[src/rtl/leaf_pkt_pkg.sv]
// Shared types and default widths for the leaf router packetizer.
package leaf_pkt_pkg;

    localparam int unsigned DEST_W_DEF = 8;
    localparam int unsigned LEN_W_DEF  = 3;
    localparam int unsigned TAIL_BIT   = DEST_W_DEF;
    localparam int unsigned STATS_W    = 16;

    typedef enum logic [1:0] {
        ST_IDLE = 2'd0,
        ST_HEAD = 2'd1,
        ST_BODY = 2'd2
    } pkt_state_e;

endpackage

[src/rtl/leaf_packetizer.sv]
// Wraps a request (dest, len) plus len+1 payload words into a header flit and a tail-terminated body.
// Optional packet counter output pkt_count when LEAF_PACKETIZER_STATS_EN is defined.
module leaf_packetizer
    import leaf_pkt_pkg::*;
#(
    parameter int unsigned DEST_W = DEST_W_DEF,
    parameter int unsigned LEN_W  = LEN_W_DEF
) (
    input  logic              CLK,
    input  logic              _RESET,
    input  logic              req_valid,
    output logic              req_ready,
    input  logic [DEST_W-1:0] req_dest,
    input  logic [LEN_W-1:0]  req_len,
    input  logic              word_valid,
    output logic              word_ready,
    input  logic [DEST_W-1:0] word_data,
    output logic              flit_valid,
    input  logic              flit_ready,
    output logic [DEST_W:0]   flit_data,
`ifdef LEAF_PACKETIZER_STATS_EN
    output logic [STATS_W-1:0] pkt_count,
`endif
    output logic              busy
);

    pkt_state_e        state_q, state_nx;
    logic [DEST_W-1:0] dest_q, dest_nx;
    logic [LEN_W-1:0]  len_q, len_nx;
    logic [LEN_W-1:0]  cnt_q, cnt_nx;
    logic              tail_c;
    logic              tail_xfer_c;

    // State and request-context registers
    always_ff @(posedge CLK) begin
        if (!_RESET) begin
            state_q <= ST_IDLE;
            dest_q  <= '0;
            len_q   <= '0;
            cnt_q   <= '0;
        end else begin
            state_q <= state_nx;
            dest_q  <= dest_nx;
            len_q   <= len_nx;
            cnt_q   <= cnt_nx;
        end
    end

    // Next-state and handshake outputs; everything forced low while reset is asserted
    always_comb begin
        state_nx    = state_q;
        dest_nx     = dest_q;
        len_nx      = len_q;
        cnt_nx      = cnt_q;
        req_ready   = 1'b0;
        flit_valid  = 1'b0;
        word_ready  = 1'b0;
        flit_data   = '0;
        busy        = 1'b0;
        tail_c      = 1'b0;
        tail_xfer_c = 1'b0;
        if (_RESET) begin
            case (state_q)
                ST_IDLE: begin
                    req_ready = 1'b1;
                    if (req_valid) begin
                        dest_nx  = req_dest;
                        len_nx   = req_len;
                        cnt_nx   = '0;
                        state_nx = ST_HEAD;
                    end
                end
                ST_HEAD: begin
                    busy       = 1'b1;
                    flit_valid = 1'b1;
                    flit_data  = {1'b0, dest_q};
                    if (flit_ready) begin
                        state_nx = ST_BODY;
                    end
                end
                ST_BODY: begin
                    busy       = 1'b1;
                    tail_c     = (cnt_q == len_q);
                    flit_valid = word_valid;
                    word_ready = flit_ready;
                    flit_data  = {tail_c, word_data};
                    if (word_valid && flit_ready) begin
                        cnt_nx      = cnt_q + LEN_W'(1);
                        tail_xfer_c = tail_c;
                        if (tail_c) begin
                            state_nx = ST_IDLE;
                        end
                    end
                end
                default: begin
                    state_nx = ST_IDLE;
                end
            endcase
        end
    end

`ifdef LEAF_PACKETIZER_STATS_EN
    // Completed-packet counter, wraps naturally at its width
    always_ff @(posedge CLK) begin
        if (!_RESET) begin
            pkt_count <= '0;
        end else if (tail_xfer_c) begin
            pkt_count <= pkt_count + STATS_W'(1);
        end
    end
`else
    logic unused_tail_xfer;
    assign unused_tail_xfer = tail_xfer_c;
`endif

endmodule

[config.mk]
export PLATFORM = asap7
export DESIGN_NAME = leaf_packetizer
export DESIGN_NICKNAME = d
export VERILOG_FILES = /design/src/rtl/leaf_pkt_pkg.sv /design/src/rtl/leaf_packetizer.sv
export SDC_FILE = /design/constraint.sdc
export NUM_CORES = 1
export LEC_CHECK = 0
export BUFFER_PORTS_ARGS = -buffer_cell BUFx2_ASAP7_75t_R
export CAP_MARGIN = 20
export CELL_PAD_IN_SITES_DETAIL_PLACEMENT = 1
export CELL_PAD_IN_SITES_GLOBAL_PLACEMENT = 1
export CORE_MARGIN = 1.5
export CORE_UTILIZATION = 40
export CORNER = TC
export DETAILED_ROUTE_END_ITERATION = 10
export GPL_ROUTABILITY_DRIVEN = 0
export GPL_TIMING_DRIVEN = 0
export PLACE_DENSITY = 0.95
export SLEW_MARGIN = 20
export SYNTH_ARGS = -nofsm -noshare
export SYNTH_HDL_FRONTEND = slang
export SYNTH_SLANG_ARGS = --single-unit
[constraint.sdc]
# times in ps, capacitances in fF
create_clock -name CLK -period 405 [get_ports CLK]
set_clock_uncertainty 10 [all_clocks]
set_input_delay 20.25 -clock CLK [delete_from_list [all_inputs] [get_ports CLK]]
set_output_delay 20.25 -clock CLK [all_outputs]
set_load 5 [all_outputs]
[asap7_excerpts/config.mk]
# Some lines of asap7/config.mk
# The design's config.mk overrides what is set with ?=.
export DONT_USE_CELLS          = *x1p*_ASAP7* *xp*_ASAP7*
export DONT_USE_CELLS          += SDF* ICG*
export PLACE_DENSITY ?= 0.60
export MIN_ROUTING_LAYER       ?= M2
export MIN_CLK_ROUTING_LAYER   ?= M4
export MAX_ROUTING_LAYER       ?= M7
[asap7_excerpts/tech.lef]
# Some lines of asap7/lef/asap7_tech_1x_201209.lef
LAYER M2
  TYPE ROUTING ;
  DIRECTION HORIZONTAL ;
  WIDTH 0.018 ;
  PITCH 0.045 0.036 ;
END M2
LAYER M3
  TYPE ROUTING ;
  DIRECTION VERTICAL ;
  PITCH 0.036 ;
  WIDTH 0.018 ;
END M3
LAYER M4
  TYPE ROUTING ;
  DIRECTION HORIZONTAL ;
  PITCH 0.048 ;
  WIDTH 0.024 ;
END M4
LAYER M5
  TYPE ROUTING ;
  DIRECTION VERTICAL ;
  PITCH 0.048 ;
  WIDTH 0.024 ;
END M5
LAYER M6
  TYPE ROUTING ;
  DIRECTION HORIZONTAL ;
  PITCH 0.064 ;
  WIDTH 0.032 ;
END M6
LAYER M7
  TYPE ROUTING ;
  DIRECTION VERTICAL ;
  PITCH 0.064 ;
  WIDTH 0.032 ;
  TYPE ROUTING ;
  DIRECTION VERTICAL ;
END M7
# Some lines of asap7/lef/asap7sc7p5t_28_R_1x_220121a.lef
SITE asap7sc7p5t
  CLASS CORE ;
  SIZE 0.054 BY 0.270 ;
END asap7sc7p5t
[asap7_excerpts/setRC.tcl]
# Some lines of asap7/setRC.tcl
# Resistance in kohm and capacitance in fF, per um of wire. Final timing uses extracted values instead.
set_layer_rc -layer M2 -resistance 4.62311E-02 -capacitance 1.84542E-01
set_layer_rc -layer M3 -resistance 3.63251E-02 -capacitance 1.53955E-01
set_layer_rc -layer M4 -resistance 2.03083E-02 -capacitance 1.89434E-01
set_layer_rc -layer M5 -resistance 1.93005E-02 -capacitance 1.71593E-01
set_layer_rc -layer M6 -resistance 1.18619E-02 -capacitance 1.76146E-01
set_layer_rc -layer M7 -resistance 1.25311E-02 -capacitance 1.47030E-01
set_wire_rc -signal -resistance 3.23151E-02 -capacitance 1.73323E-01
set_wire_rc -clock -resistance 5.13971E-02 -capacitance 1.44549E-01
[asap7_excerpts/cells.lib]
/* Excerpt of the cell library that the flow read, with its values unchanged. It holds, for a
   selection of cell families, the type with the most instances after synthesis of run 1. Some cells
   of the worst setup path after synthesis of run 1 are included. Some of that path's arcs have
   their delay table, with only the index points near the path's slews and loads. Where several
   tables fit an arc's edges, the slowest sets its delay; tables that set no delay on this path are
   left out. Further tables are examples, with their first few index points only. Units and nominal
   conditions, the same in each file, are given once. Everything else is left out. */
/* asap7/lib/NLDM/asap7sc7p5t_INVBUF_RVT_TT_nldm_220122.lib.gz */
library (asap7sc7p5t_INVBUF_RVT_TT_nldm_211120) {
  delay_model : table_lookup;
  capacitive_load_unit (1,ff);
  leakage_power_unit : "1pW";
  time_unit : "1ps";
  voltage_unit : "1V";
  nom_temperature : 25;
  nom_voltage : 0.7;
  operating_conditions (PVT_0P7V_25C) {
    process : 1;
    temperature : 25;
    voltage : 0.7;
  }
  lu_table_template (delay_template_7x7_x1) {
    variable_1 : input_net_transition;
    variable_2 : total_output_net_capacitance;
  }
  cell (BUFx6f_ASAP7_75t_R) {
    area : 0.1458;
    pin (Y) {
      direction : output;
      function : "A";
      timing () {
        related_pin : "A";
        timing_sense : positive_unate;
        timing_type : combinational;
        cell_fall (delay_template_7x7_x1) {
          index_1 ("10, 20, 40");
          index_2 ("2.88, 5.76, 11.52");
          values ( \
            "17.6858, 19.9362, 23.7036", \
            "21.2604, 23.4789, 27.2467", \
            "27.2737, 29.6023, 33.501" \
          );
        }
      }
    }
    pin (A) {
      direction : input;
      capacitance : 1.20287;
    }
  }
  cell (INVx2_ASAP7_75t_R) {
    area : 0.05832;
    pin (Y) {
      direction : output;
      function : "!A";
      timing () {
        related_pin : "A";
        timing_sense : negative_unate;
        timing_type : combinational;
        cell_fall (delay_template_7x7_x1) {
          index_1 ("40, 80, 160");
          index_2 ("2.88, 5.76, 11.52");
          values ( \
            "17.2747, 24.2315, 34.7631", \
            "22.9061, 32.6405, 46.77", \
            "30.1373, 43.4081, 62.7872" \
          );
        }
      }
    }
    pin (A) {
      direction : input;
      capacitance : 1.19281;
    }
  }
}
/* asap7/lib/NLDM/asap7sc7p5t_OA_RVT_TT_nldm_211120.lib.gz */
library (asap7sc7p5t_OA_RVT_TT_nldm_211120) {
  lu_table_template (delay_template_7x7_x1) {
    variable_1 : input_net_transition;
    variable_2 : total_output_net_capacitance;
  }
  cell (OA211x2_ASAP7_75t_R) {
    area : 0.11664;
    leakage_power () {
      value : 158.446;
    }
    pin (Y) {
      direction : output;
      function : "(A1 * B * C) + (A2 * B * C)";
      timing () {
        related_pin : "B";
        timing_sense : positive_unate;
        timing_type : combinational;
        when : "(A1 * !A2 * C)";
        cell_rise (delay_template_7x7_x1) {
          index_1 ("10, 20, 40");
          index_2 ("1.44, 2.88");
          values ( \
            "28.1596, 32.3016", \
            "30.5514, 34.6914", \
            "35.2752, 39.3389" \
          );
        }
      }
    }
    pin (A1) {
      direction : input;
      capacitance : 0.488092;
    }
    pin (A2) {
      direction : input;
      capacitance : 0.516908;
    }
    pin (B) {
      direction : input;
      capacitance : 0.393812;
    }
    pin (C) {
      direction : input;
      capacitance : 0.404454;
    }
  }
}
/* asap7/lib/NLDM/asap7sc7p5t_SEQ_RVT_TT_nldm_220123.lib */
library (asap7sc7p5t_SEQ_RVT_TT_nldm_220123) {
  lu_table_template (delay_template_7x7) {
    variable_1 : input_net_transition;
    variable_2 : total_output_net_capacitance;
  }
  power_lut_template (passive_power_template_7x1) {
    variable_1 : input_transition_time;
  }
  cell (DFFHQNx1_ASAP7_75t_R) {
    area : 0.2916;
    leakage_power () {
      value : 229.737;
    }
    pin (QN) {
      direction : output;
      function : "IQN";
      timing () {
        related_pin : "CLK";
        timing_sense : non_unate;
        timing_type : rising_edge;
        cell_rise (delay_template_7x7) {
          index_1 ("5, 10, 20");
          index_2 ("2.88, 5.76, 11.52");
          values ( \
            "59.6949, 73.0025, 96.6372", \
            "61.4278, 74.7336, 98.3684", \
            "64.6866, 77.9935, 101.628" \
          );
        }
      }
    }
    pin (CLK) {
      direction : input;
      capacitance : 0.474736;
      internal_power () {
        when : "(!D * !QN)";
        fall_power (passive_power_template_7x1) {
          index_1 ("5, 10");
          values ( \
            "0.573837, 0.570405" \
          );
        }
      }
    }
    pin (D) {
      direction : input;
      capacitance : 0.558822;
    }
    ff (IQN,IQNN) {
      clocked_on : "CLK";
      next_state : "!D";
    }
  }
}
/* asap7/lib/NLDM/asap7sc7p5t_SIMPLE_RVT_TT_nldm_211120.lib.gz */
library (asap7sc7p5t_SIMPLE_RVT_TT_nldm_211120) {
  lu_table_template (delay_template_7x7_x1) {
    variable_1 : input_net_transition;
    variable_2 : total_output_net_capacitance;
  }
  cell (NAND2x1_ASAP7_75t_R) {
    area : 0.08748;
    leakage_power () {
      value : 91.2355;
    }
    pin (Y) {
      direction : output;
      function : "(!A) + (!B)";
      timing () {
        related_pin : "B";
        timing_sense : negative_unate;
        timing_type : combinational;
        cell_rise (delay_template_7x7_x1) {
          index_1 ("5, 10, 20, 40");
          index_2 ("0.72, 1.44, 2.88");
          values ( \
            "8.419, 11.4826, 17.3441", \
            "10.162, 13.1686, 19.0423", \
            "13.3084, 16.7799, 22.6515", \
            "17.7759, 22.5123, 29.8862" \
          );
        }
      }
    }
    pin (A) {
      direction : input;
      capacitance : 0.990183;
    }
    pin (B) {
      direction : input;
      capacitance : 0.990331;
    }
  }
}
**Word-level counts from Yosys, hierarchy flattened**

Cells that the tools add are included.

- Bitwise gates (word level): 0
- Equal/unequal tests: 7
- Div/mod/pow operators: 0
- Shift operators: 0
- Mux-type cells: 18
- Reductions and logical operators: 7
- $mul: 0
- Magnitude comparators: 0
- $add $sub $neg: 1

Operator list:

| kind | count |
|---|---|
| 9-bit one-hot mux with 2 select lines | 1 |
| 9-bit 2-to-1 mux | 1 |
| 2-bit 2-to-1 mux | 4 |
| 2-bit inequality test, second input constant | 4 |
| 1-bit 2-to-1 mux | 7 |
| 3-bit 2-to-1 mux | 2 |
| 2-bit one-hot mux with 3 select lines | 1 |
| 3-bit one-hot mux with 2 select lines | 1 |
| 4-bit AND reduction | 1 |
| 3-bit by 1-bit adder with 3-bit output, second input constant | 1 |
| 3-bit equality test | 1 |
| 3-bit AND reduction | 1 |
| 2-bit by 1-bit equality test with 1-bit output, second input constant | 1 |
| 2-bit equality test, second input constant | 1 |
| 2-bit logical NOT | 1 |
| 1-bit one-hot mux with 2 select lines | 1 |
| 2-bit AND reduction | 1 |
| 2-bit nonzero test | 1 |
| 2-bit OR reduction | 1 |
| 1-bit logical AND | 1 |

- Output and inout bits: 13
- Bits in writable memories: 0
- Bits in latches: 0
- Memories kept: 0
- Memory bits (read-only): 0
- Word-level logic and storage cells: 37
- Input port bits: 24
- Register bits: 16

**Depth between registers and ports, before layout**

Gate-level depths: netlist of run 1.

- Word-level depth: 4
- Depth in mapped cells: 7
- Depth with buffers taken out: 4

**Worst setup path before layout of run 1**

OpenSTA, ideal clock, no wires.

- Path kind: register to register
- Start point: register state_q[1]
- End point: register len_q[2]
- Required time: 374.9 ps
- Arrival: 195.6 ps
- Setup slack: 179.3 ps
- Buffers on the path: 2
- Clock period less this slack: 225.7 ps
- Cell stages (with the launch flop): 7
- Library setup time: 20.1 ps
- Cell sequence: DFFHQNx1 INVx2 OR3x1 BUFx6f BUFx12f NAND2x1 OA211x2

- Longest elaborated chain between the ends: 2

RTL lines:

| item | RTL line | source |
|---|---|---|
| from (decl) | leaf_packetizer.sv:27 | `pkt_state_e state_q, state_nx;` |
| from (signal assigned) | leaf_packetizer.sv:42 | `state_q <= state_nx;` |
| 2-bit logical NOT | leaf_packetizer.sv:63 | `case (state_q)` |
| 2-bit AND reduction (no source line) | - |  |
| to (signal assigned) | leaf_packetizer.sv:44 | `len_q <= len_nx;` |
| to (decl) | leaf_packetizer.sv:29 | `logic [LEN_W-1:0] len_q, len_nx;` |

No other way between the ends.
A chain may end at the register's enable or synchronous reset.

**Worst setup path in the final report of run 1**

- Start point: register state_q[0]
- End point: output flit_data[1]

- Longest elaborated chain between the ends: 3
- Elaborated cells between the ends (all ways): 4
- Those cells by class: eq/ne (2); mux (2)

RTL lines:

| item | RTL line | source |
|---|---|---|
| 2-bit equality test or 2-bit by 1-bit equality test with 1-bit output (tied branches) | leaf_packetizer.sv:63 |  |
| 9-bit one-hot mux with 2 select lines * | leaf_packetizer.sv:63 |  |
| 9-bit 2-to-1 mux * | leaf_packetizer.sv:62 | `if (_RESET) begin` |
| to (decl) | leaf_packetizer.sv:20 | `output logic [DEST_W:0] flit_data,` |

Mark *: on every way between the ends. The rest lies on a longest branch, timed or not.

**Cells and area after synthesis of run 1, for the excerpt's cell types**

Instances and area:

| cell type | count | total area (um^2) |
|---|---|---|
| DFFHQNx1 | 16 | 4.666 |
| NAND2x1 | 15 | 1.312 |
| OA211x2 | 12 | 1.400 |
| BUFx6f | 3 | 0.437 |
| INVx2 | 1 | 0.058 |
| other types (16) | 51 | 4.753 |
| all cells | 98 | 12.626 |

**Worst setup path after synthesis of run 1, arc by arc**

OpenSTA, ideal clock, no wires.

- Path kind: register to register
- Clock arrival at the launching flip-flop: 0.0 ps

Arc by arc:

| cell type | pins | edges | slew at the input (ps) | fanout | output load (fF) | arc delay (ps) | arrival at the output (ps) |
|---|---|---|---|---|---|---|---|
| DFFHQNx1 | CLK to QN | rise to rise | 0.0 | 6 | 4.31 | 64.6 | 64.6 |
| INVx2 | A to Y | rise to fall | 48.9 | 5 | 3.19 | 19.3 | 83.9 |
| OR3x1 | A to Y | fall to fall | 21.5 | 1 | 1.20 | 32.5 | 116.4 |
| BUFx6f | A to Y | fall to fall | 15.3 | 6 | 7.51 | 22.9 | 139.4 |
| BUFx12f | A to Y | fall to fall | 13.3 | 10 | 8.48 | 20.4 | 159.8 |
| NAND2x1 | B to Y | fall to rise | 10.3 | 1 | 0.39 | 8.9 | 168.6 |
| OA211x2 | B to Y | rise to rise | 15.4 | 1 | 0.56 | 26.9 | 195.6 |

- Arrival: 195.6 ps
- Required time: 374.9 ps
- Setup slack: 179.3 ps

==> impl_metrics.toml, run 1 <==
[worst_setup_path]
path_max_fanout = 10
cp_cell_sequence = "BUFx6f > INVx4 > AND3x1 > AO32x1 > BUFx2"
path_class = "reg2out"
max_stage_delay_ps = 57
worstReg2RegStart = "state_q[1]"
crit_buf_inv = 3
crit_arrival_ps = 252
start_kind = "register"
endpoint_kind = "primary output"
critPathRequiredTime_ps = 375
reg2reg_slack_ps = 165
cpMaxStageDelayCell = "DFFHQNx1"
cp-endpoint = "flit_data[1]"
cp_top_family = "buffers and inverters"
worstSetupStartpoint = "state_q[0]"
rr_endpoint = "dest_q[1]"
path_depth = 5
reg2regPathDepth = 6

[routing]
drc = 0
drtPass1Iterations = 2
wirelength_um = 347
drt_iter0_markers = 12
wl_per_cell_um = 1.84
dr_total_vias = 1116
ant_nets = 0
viasPerCell = 5.90

[synthesis]
synth_compound_area_frac = 0.252
synthDistinctLibCells = 21
syn_area_um2 = 12.6
synthAdderAreaFrac = 0
synth_xor_area_frac = 0.0381
synthFlopType = "DFFHQNx1"
synth_seq_area_share = 0.370
synthSimpleGateAreaFrac = 0.221
synth_area_leaders = "DFFHQNx1 (37%), OA211x2 (11%), NAND2x1 (10%)"
ys_warn_count = 1
yosysTopAreaCell = "DFFHQNx1"
synth_comb_area_leader = "compound AO/OA/AOI/OAI gates"
yosysMostFrequentCell = "DFFHQNx1"
synth_seq_cells = 16
yosys-top-cells-count = "DFFHQNx1 (16), NAND2x1 (15), INVx1 (12), OA211x2 (12), AO32x1 (9)"
syn_area_per_cell_um2 = 0.129
async_reset_ff_frac = 0
syn_inst = 98
synth_top_area_share = 0.370
syn-num-nets = 122

[job]
max-cap-violations = 0

[clocking]
clk_latency_ps = 43
clk_pin_slew_ps = 28
cts.path.max_buffers = 2
cts_tree = "done"
post-cts-setup-buffer-count = 0
cts_made_buffers = 3
cts_root_buf = "BUFx2"
cts_htree_levels = 1
numClockSinks = 16

[worst_hold_path]
min_path_cells = 3
hold_path.class = "in2reg"

[timing]
relSlewSlack = 0.810
setup_tns_ps = 0
hold_viol_final = 0
max_freq_ghz = 3.55
layout_setup_ws_ps = 123
layout_min_cycle_time_ps = 282
rsz0062_at_grt = "false"
worst_pin_slew_ps = 60.8
finalSetupViolations = 0
finalCritPeriodShare = 0.696
drv_slew = 0

[grt]
grt_max_degree = 11
track_usage = 0.0579
grt_pass1_vias = 1111
overflow = 0
grt_pass1_wl_um = 559

[finish]
drive_gt1_frac = 0.550
n_antenna_cell = 0
area_delta_synth_final_pct = 38.7
fillers = 247
regArea_um2 = 4.67
nets = 175
multiInputGateArea_um2 = 6.44
stdcell_area_um2 = 17.5

[floorplanning]
num_rows = 20
pin_count = 37
die_y_um = 8.62
initial_core_util = 0.420
fp.coreArea_um2 = 30.0
die_w_um = 8.62
dieArea_um2 = 74.3

[place]
dp_slack_ps = 166
io_buffers = 36
dpl_cell_area_um2 = 16.4
dp_hpwl_um = 254

[status]
outcome = "finished clean"

[power]
p_per_area_nw_per_um2 = 6380
power_leakage_nw = 15.4
vdd_drop_max_mv = 3.36
power_uw = 112
-- cell usage in the layout (no fill, tap or decap), types with 2 or more instances in the layout --
cell type	n
NAND2x1	15
AO32x1	9
OAI21x1	2
AND4x1	3
INVx1	12
AND3x1	3
DFFHQNx1	16
BUFx2	53
OA211x2	12
XNOR2x2	3
OA21x2	4
OR3x1	4
OR2x2	2
BUFx6f	3
AND2x2	2
-- layer usage --
metal  global-route usage  part of all wire  wire [um]  up-vias
M4                 0.0215             0.086         30       26
M5                 0.0262             0.063         22        0
M7                      0                 0          0        -
M3                  0.121              0.50        172       52
M2                  0.113              0.35        122      588
M1                      -                 -          -      450
M6                      0                 0          0        0
-- area by class of cell --
type                    instances  share of cell area
repair buffers                 48               0.200
flip-flops and latches         16               0.266
clock buffers                   3              0.0125
inverters                      14              0.0383
plain buffers                   6              0.0483
multi-input cells              62               0.368
well taps                      40              0.0666
-- worst min-delay path by stage --
stage	from	endpoint
after floorplan	req_valid	state_q[0]
after global placement	req_valid	state_q[0]
after detailed placement	req_valid	state_q[0]
after CTS	req_valid	state_q[0]
after global routing	req_valid	state_q[0]
final	req_valid	state_q[0]
-- flip-flops by register name, summed over array words and instances (netlist names) --
signal and count:
cnt_q 3, len_q 3, state_q 2, dest_q 8
-- per-stage QoR --
step / std cells / hold slack (ps) / utilization
after floorplan: 98 / 20.9 / -
after global placement: 174 / 41.5 / 0.547
after detailed placement: 174 / 41.8 / 0.547
after CTS: 189 / 7.43 / 0.583
after global routing: 189 / 6.55 / 0.583
final: 189 / 7.12 / 0.583
-- worst min-delay path, delay by kind of cell --
| family | cells | cell delay (ps) |
|---|---|---|
| buf+inv | 2 | 34 |
| compound gates | 1 | 23 |
-- power by group --
group / internal [mW] / leakage, nW / switching, mW
Combinational: 0.0186 / 11.6 / 0.0166
Sequential: 0.0515 / 3.60 / 0.00286
Clock: 0.00773 / 0.205 / 0.0143
Total: 0.0778 / 15.4 / 0.0338
-- timing repair --
action / CTS / global route
gates resized for setup: 0 / 0
hold buffers: 12 / 0
endpoints found under the hold margin: 12 / 0
endpoints found under the setup margin: 0 / 0
-- cells by family after synthesis --
group / count (synthesis)
buffers and inverters: 20
XOR/XNOR: 3
flip-flops: 16
AO/OA/AOI/OAI: 28
AND/OR/NAND/NOR: 31
No activity file was read; power rests on OpenSTA's default activity.
==> inputs of run 2 (changes only) <==
--- a/config.mk
+++ b/config.mk
@@ -10,12 +10,12 @@
 export CELL_PAD_IN_SITES_DETAIL_PLACEMENT = 1
 export CELL_PAD_IN_SITES_GLOBAL_PLACEMENT = 1
 export CORE_MARGIN = 1.5
-export CORE_UTILIZATION = 40
+export CORE_UTILIZATION = 33
 export CORNER = TC
 export DETAILED_ROUTE_END_ITERATION = 10
 export GPL_ROUTABILITY_DRIVEN = 0
 export GPL_TIMING_DRIVEN = 0
-export PLACE_DENSITY = 0.95
+export PLACE_DENSITY = 0.87
 export SLEW_MARGIN = 20
 export SYNTH_ARGS = -nofsm -noshare
 export SYNTH_HDL_FRONTEND = slang
==> constraint.sdc (replaced) <==
# times in ps, capacitances in fF
create_clock -name CLK -period 229 [get_ports CLK]
set_clock_uncertainty 10 [all_clocks]
set_input_delay 11.45 -clock CLK [delete_from_list [all_inputs] [get_ports CLK]]
set_output_delay 11.45 -clock CLK [all_outputs]
set_load 5 [all_outputs]
==> run 2 against run 1 <==
The run now ends with negative setup slack unresolved. Critical endpoint is now flit_data[8]. Clock power grew 130%. Largest power group unchanged. Routed wire length rose by 31%. Global-route usage shrank 0.24 points. Clock-buffer cell count up 1.
==> impl_metrics.toml, run 2 (synthesized netlist as in run 1, its figures left out) <==
[status]
outcome = "finished, violations left"
failed_checks = "negative setup slack"

[timing]
layout_min_cycle_time_ps = 253
finalCritPeriodShare = 1.11
relSlewSlack = 0.872
worst_pin_slew_ps = 41.1
hold_viol_final = 0
drv_slew = 0
layout_setup_ws_ps = -24.1
max_freq_ghz = 3.95
finalSetupViolations = 25
holdWs_ps = 0.891
rsz0062_at_grt = "true"

[finish]
layout.cells.non_filler = 211
area_delta_synth_final_pct = 62.2
n_antenna_cell = 0
final_cell_mix = "BUFx2 (50), DFFHQNx1 (15), BUFx3 (14)"
top_register = "dest_q"
nets = 192
largest_reg_flops = 8
layout_top_registers = "dest_q: 8 flops, cnt_q: 3 flops, len_q: 3 flops"
stdcell_area_um2 = 20.5
final_common_cell = "BUFx2"
drive_gt1_frac = 0.647

[place]
dp_slack_ps = -7.96
io_buffers = 36
dp_hpwl_um = 249
dpl_cell_area_um2 = 16.5
dp_cells = 178

[worst_setup_path]
reg2reg_slack_ps = -20
path_max_fanout = 5
critPathRequiredTime_ps = 208
cp_cell_sequence = "INVx3 > AND3x4 > AND4x1 > BUFx3"
crit_buf_inv = 2
max_stage_delay_ps = 78
start_kind = "register"
reg2regPathDepth = 7
rr_endpoint = "dest_q[1]"
cp_top_family = "flip-flops"
path_class = "reg2out"
worstReg2RegStart = "state_q[1]"
endpoint_kind = "primary output"
cpMaxStageDelayCell = "DFFHQNx2"
crit_arrival_ps = 232

[routing]
drc = 0
drt_iter0_markers = 24
wl_per_cell_um = 2.16
ant_nets = 0
drtPass1Iterations = 3
viasPerCell = 6.07
wirelength_um = 455
dr_total_vias = 1280

[clocking]
cts_tree = "done"
cts_made_buffers = 3
clk_latency_ps = 46
clk_pin_slew_ps = 31
cts_root_buf = "BUFx2"
numClockSinks = 16
cts.path.max_buffers = 2
cts_htree_levels = 1

[floorplanning]
dieArea_um2 = 84.4
fp.coreArea_um2 = 36.6
pin_count = 37
die_w_um = 9.19
num_rows = 22
initial_core_util = 0.345
die_y_um = 9.19

[worst_hold_path]
hold_path.class = "in2reg"
min_path_cells = 3
min_from = "req_dest[7]"
hold_path_end = "dest_q[7]"

[grt]
overflow = 0
track_usage = 0.0555
grt_pass1_wl_um = 603
grt_max_degree = 11
grt_pass1_vias = 1203

[power]
p_per_area_nw_per_um2 = 11200
vdd_drop_max_mv = 3.86
power_leakage_nw = 20.1

[job]
max-cap-violations = 0
## run 2: changes by cell type in the layout (fill, tap and decap cells not counted), sizes merged
cell / before / now
BUF: 57 / 75
## run 2: worst max-delay path by stage
stage | from | to | slack [ps] | depth (start not counted)
after floorplan | state_q[1] | len_q[2] | 3 | 6
after global placement | state_q[1] | len_q[1] | -7 | 6
after detailed placement | state_q[1] | dest_q[0] | -8 | 6
after CTS | state_q[1] | dest_q[0] | -25 | 7
after global routing | state_q[1] | flit_data[8] | -29 | 4
final | state_q[1] | flit_data[8] | -24 | 4
## run 2: per-stage QoR
stage               setup TNS, ps   util  power (mW)
global placement            -44.4  0.452       0.157
finish                       -402  0.560       0.230
detailed placement          -52.9  0.452       0.158
global route                 -507  0.560       0.235
CTS                          -469  0.520       0.216
floorplan                       0      -       0.143
## run 2: worst register-to-register path, delay by kind of cell, from the launching register on
kind,cells,stage delay [ps]
flops,1,74
simple gates,2,43
buf+inv,4,84
compound gates,1,28
## run 2: power by group
group          internal, mW  leakage, nW  switching (mW)
Clock                0.0215        0.341          0.0290
Combinational        0.0458         16.1          0.0358
Sequential           0.0911         3.65         0.00646
## run 2: metal layers
metal  share of wire  vias up  wire, um  track usage
M1                 -      485         -            -
M2              0.31      688       140        0.104
M3              0.55       84       251        0.118
M4             0.084       23        38       0.0238
M5             0.053        0        24       0.0237
M6                 0        0         0            0
M7                 0        -         0            0
## run 2: area by class of cell
| class | count | area (um2) |
|---|---|---|
| buffer | 5 | 0.700 |
| clock buffer | 4 | 0.335 |
| fill | 267 | 16.1 |
| inverter | 14 | 0.685 |
| multi-input combinational | 62 | 7.09 |
| sequential | 16 | 4.68 |
| tap | 44 | 1.28 |
| timing repair buffer | 66 | 5.72 |
## run 2: timing repair
action	CTS	global route
resized for setup	22	15
setup buffers	3	3
hold buffers	16	6
hold endpoints to repair	13	6
pin swaps	8	13
setup endpoints to repair	19	26
gates cloned	0	2
==> inputs of run 3 (changes only) <==
--- a/config.mk
+++ b/config.mk
@@ -6,7 +6,6 @@
 export NUM_CORES = 1
 export LEC_CHECK = 0
 export BUFFER_PORTS_ARGS = -buffer_cell BUFx2_ASAP7_75t_R
-export CAP_MARGIN = 20
 export CELL_PAD_IN_SITES_DETAIL_PLACEMENT = 1
 export CELL_PAD_IN_SITES_GLOBAL_PLACEMENT = 1
 export CORE_MARGIN = 1.5
@@ -16,6 +15,7 @@
 export GPL_ROUTABILITY_DRIVEN = 0
 export GPL_TIMING_DRIVEN = 0
 export PLACE_DENSITY = 0.87
+export SETUP_SLACK_MARGIN = 15.0
 export SLEW_MARGIN = 20
 export SYNTH_ARGS = -nofsm -noshare
 export SYNTH_HDL_FRONTEND = slang
==> run 3 against run 2 <==
The run still ends with negative setup slack unresolved. Non-clock buffer count shrank 2. Largest cell class unchanged. Combinational power rose by 2%. Fmax increased by 3.7%. Power fell by 0.22%. Highest routed layer unchanged. Clock-buffer cell count did not move. Hold slack got worse by 0.31 ps. First-iteration DRC count shrank 67%. Via count is 6.1% lower.
==> impl_metrics.toml, run 3 (synthesized netlist as in run 1, its figures left out) <==
[routing]
wirelength_um = 408
viasPerCell = 5.72
ant_nets = 0
drtPass1Iterations = 3
wl_per_cell_um = 1.94
dr_total_vias = 1202
drc = 0
drt_iter0_markers = 8

[grt]
grt_pass1_wl_um = 630
track_usage = 0.0575
grt_pass1_vias = 1241
overflow = 0
grt_max_degree = 11

[floorplanning]
die_w_um = 9.19
pin_count = 37
num_rows = 22
die_y_um = 9.19
dieArea_um2 = 84.4
fp.coreArea_um2 = 36.6
initial_core_util = 0.345

[worst_hold_path]
min_from = "req_dest[4]"
min_path_cells = 3
hold_path_end = "dest_q[4]"
hold_path.class = "in2reg"

[finish]
fillers = 265
final_core_util = 0.561
area_delta_synth_final_pct = 62.6
layout_top_registers = "dest_q: 8 flops, cnt_q: 3 flops, len_q: 3 flops"
final_common_cell = "BUFx2"
top_register = "dest_q"
n_antenna_cell = 0
drive_gt1_frac = 0.645
final_cell_mix = "BUFx2 (43), BUFx3 (17), DFFHQNx1 (16)"
layout.cells.non_filler = 210
nets = 191
largest_reg_flops = 8

[place]
dp_cells = 178
dp_hpwl_um = 251
io_buffers = 36
dp_slack_ps = -7.79

[worst_setup_path]
path_class = "reg2out"
cp_cell_sequence = "BUFx3 > AND3x4 > AO32x1 > BUFx3"
endpoint_kind = "primary output"
worstReg2RegStart = "state_q[0]"
reg2reg_slack_ps = -3
reg2regPathDepth = 7
critPathRequiredTime_ps = 208
cpMaxStageDelayCell = "DFFHQNx1"
cp_top_family = "flip-flops"
start_kind = "register"
crit_arrival_ps = 223
rr_endpoint = "len_q[2]"
max_stage_delay_ps = 62
critPathMostFrequentCell = "BUFx3"
crit_buf_inv = 2
path_max_fanout = 5

[clocking]
cts.path.max_buffers = 2
cts_root_buf = "BUFx2"
cts_htree_levels = 1
clk_latency_ps = 45
cts_tree = "done"
clk_pin_slew_ps = 31
cts_made_buffers = 3
numClockSinks = 16

[timing]
finalCritPeriodShare = 1.07
hold_viol_final = 0
layout_min_cycle_time_ps = 244
relSlewSlack = 0.874
finalSetupViolations = 18
max_freq_ghz = 4.10
setup_tns_ps = -145
worst_pin_slew_ps = 40.4
layout_setup_ws_ps = -15.2
drv_slew = 0
rsz0062_at_grt = "true"

[power]
p_per_area_nw_per_um2 = 11200
vdd_drop_max_mv = 3.63
power_leakage_nw = 20.1
power_uw = 229

[status]
outcome = "finished, violations left"
failed_checks = "negative setup slack"

[job]
max-cap-violations = 0
[run 3: through the flow]
stage / hold WS, ps / area [um2]
3_3_place_gp: 32.3 / 16.5
2_1_floorplan: 12.1 / 12.6
5_1_grt: 0.154 / 20.5
3_5_place_dp: 33.0 / 16.5
6_report: 0.586 / 20.5
4_1_cts: 0.467 / 19.8
[run 3: per-layer routing]
| layer | up-vias | wire length, um | track usage |
|---|---|---|---|
| M4 | 21 | 26 | 0.0209 |
| M2 | 634 | 142 | 0.108 |
| M6 | 0 | 0 | 0 |
| M7 | - | 0 | 0 |
| M1 | 485 | - | - |
| M3 | 62 | 217 | 0.124 |
| M5 | 0 | 21 | 0.0247 |
[run 3: worst max path at each step]
stage / startpoint / end / slack [ps] / cells past startpoint
floorplan: state_q[1] / len_q[2] / 3 / 6
global placement: state_q[1] / len_q[2] / -7 / 6
detailed placement: state_q[1] / len_q[2] / -8 / 6
CTS: state_q[1] / flit_data[5] / -14 / 4
global route: state_q[1] / flit_data[1] / -20 / 4
finish: state_q[1] / flit_data[1] / -15 / 4
[run 3: worst min-delay path: stages]
cell and delay (ps):
BUFx2 15, BUFx2 17, OA211x2 29
[run 3: where the power goes]
| part | leakage [nW] | internal (mW) | switching (mW) |
|---|---|---|---|
| clock | 0.341 | 0.0215 | 0.0277 |
| combinational | 16.2 | 0.0472 | 0.0359 |
| sequential | 3.60 | 0.0910 | 0.00603 |
| total | 20.1 | 0.160 | 0.0696 |
[run 3: layout make-up]
cell class                 instances  area (um2)  share of cell area
buffer                             6       0.846              0.0412
clock buffer                       4       0.335              0.0163
inverter                          14       0.685              0.0334
multi-input combinational         63        7.29               0.355
sequential                        16        4.67               0.227
tap                               44        1.28              0.0625
timing repair buffer              63        5.42               0.264
[run 3: what timing repair did]
item / CTS / global route
setup endpoints to repair: 25 / 26
hold endpoints to repair: 13 / 0
pin swaps: 13 / 12
gates resized for setup: 31 / 10
hold buffers: 15 / 0
gates cloned: 3 / 0
setup buffers: 9 / 1
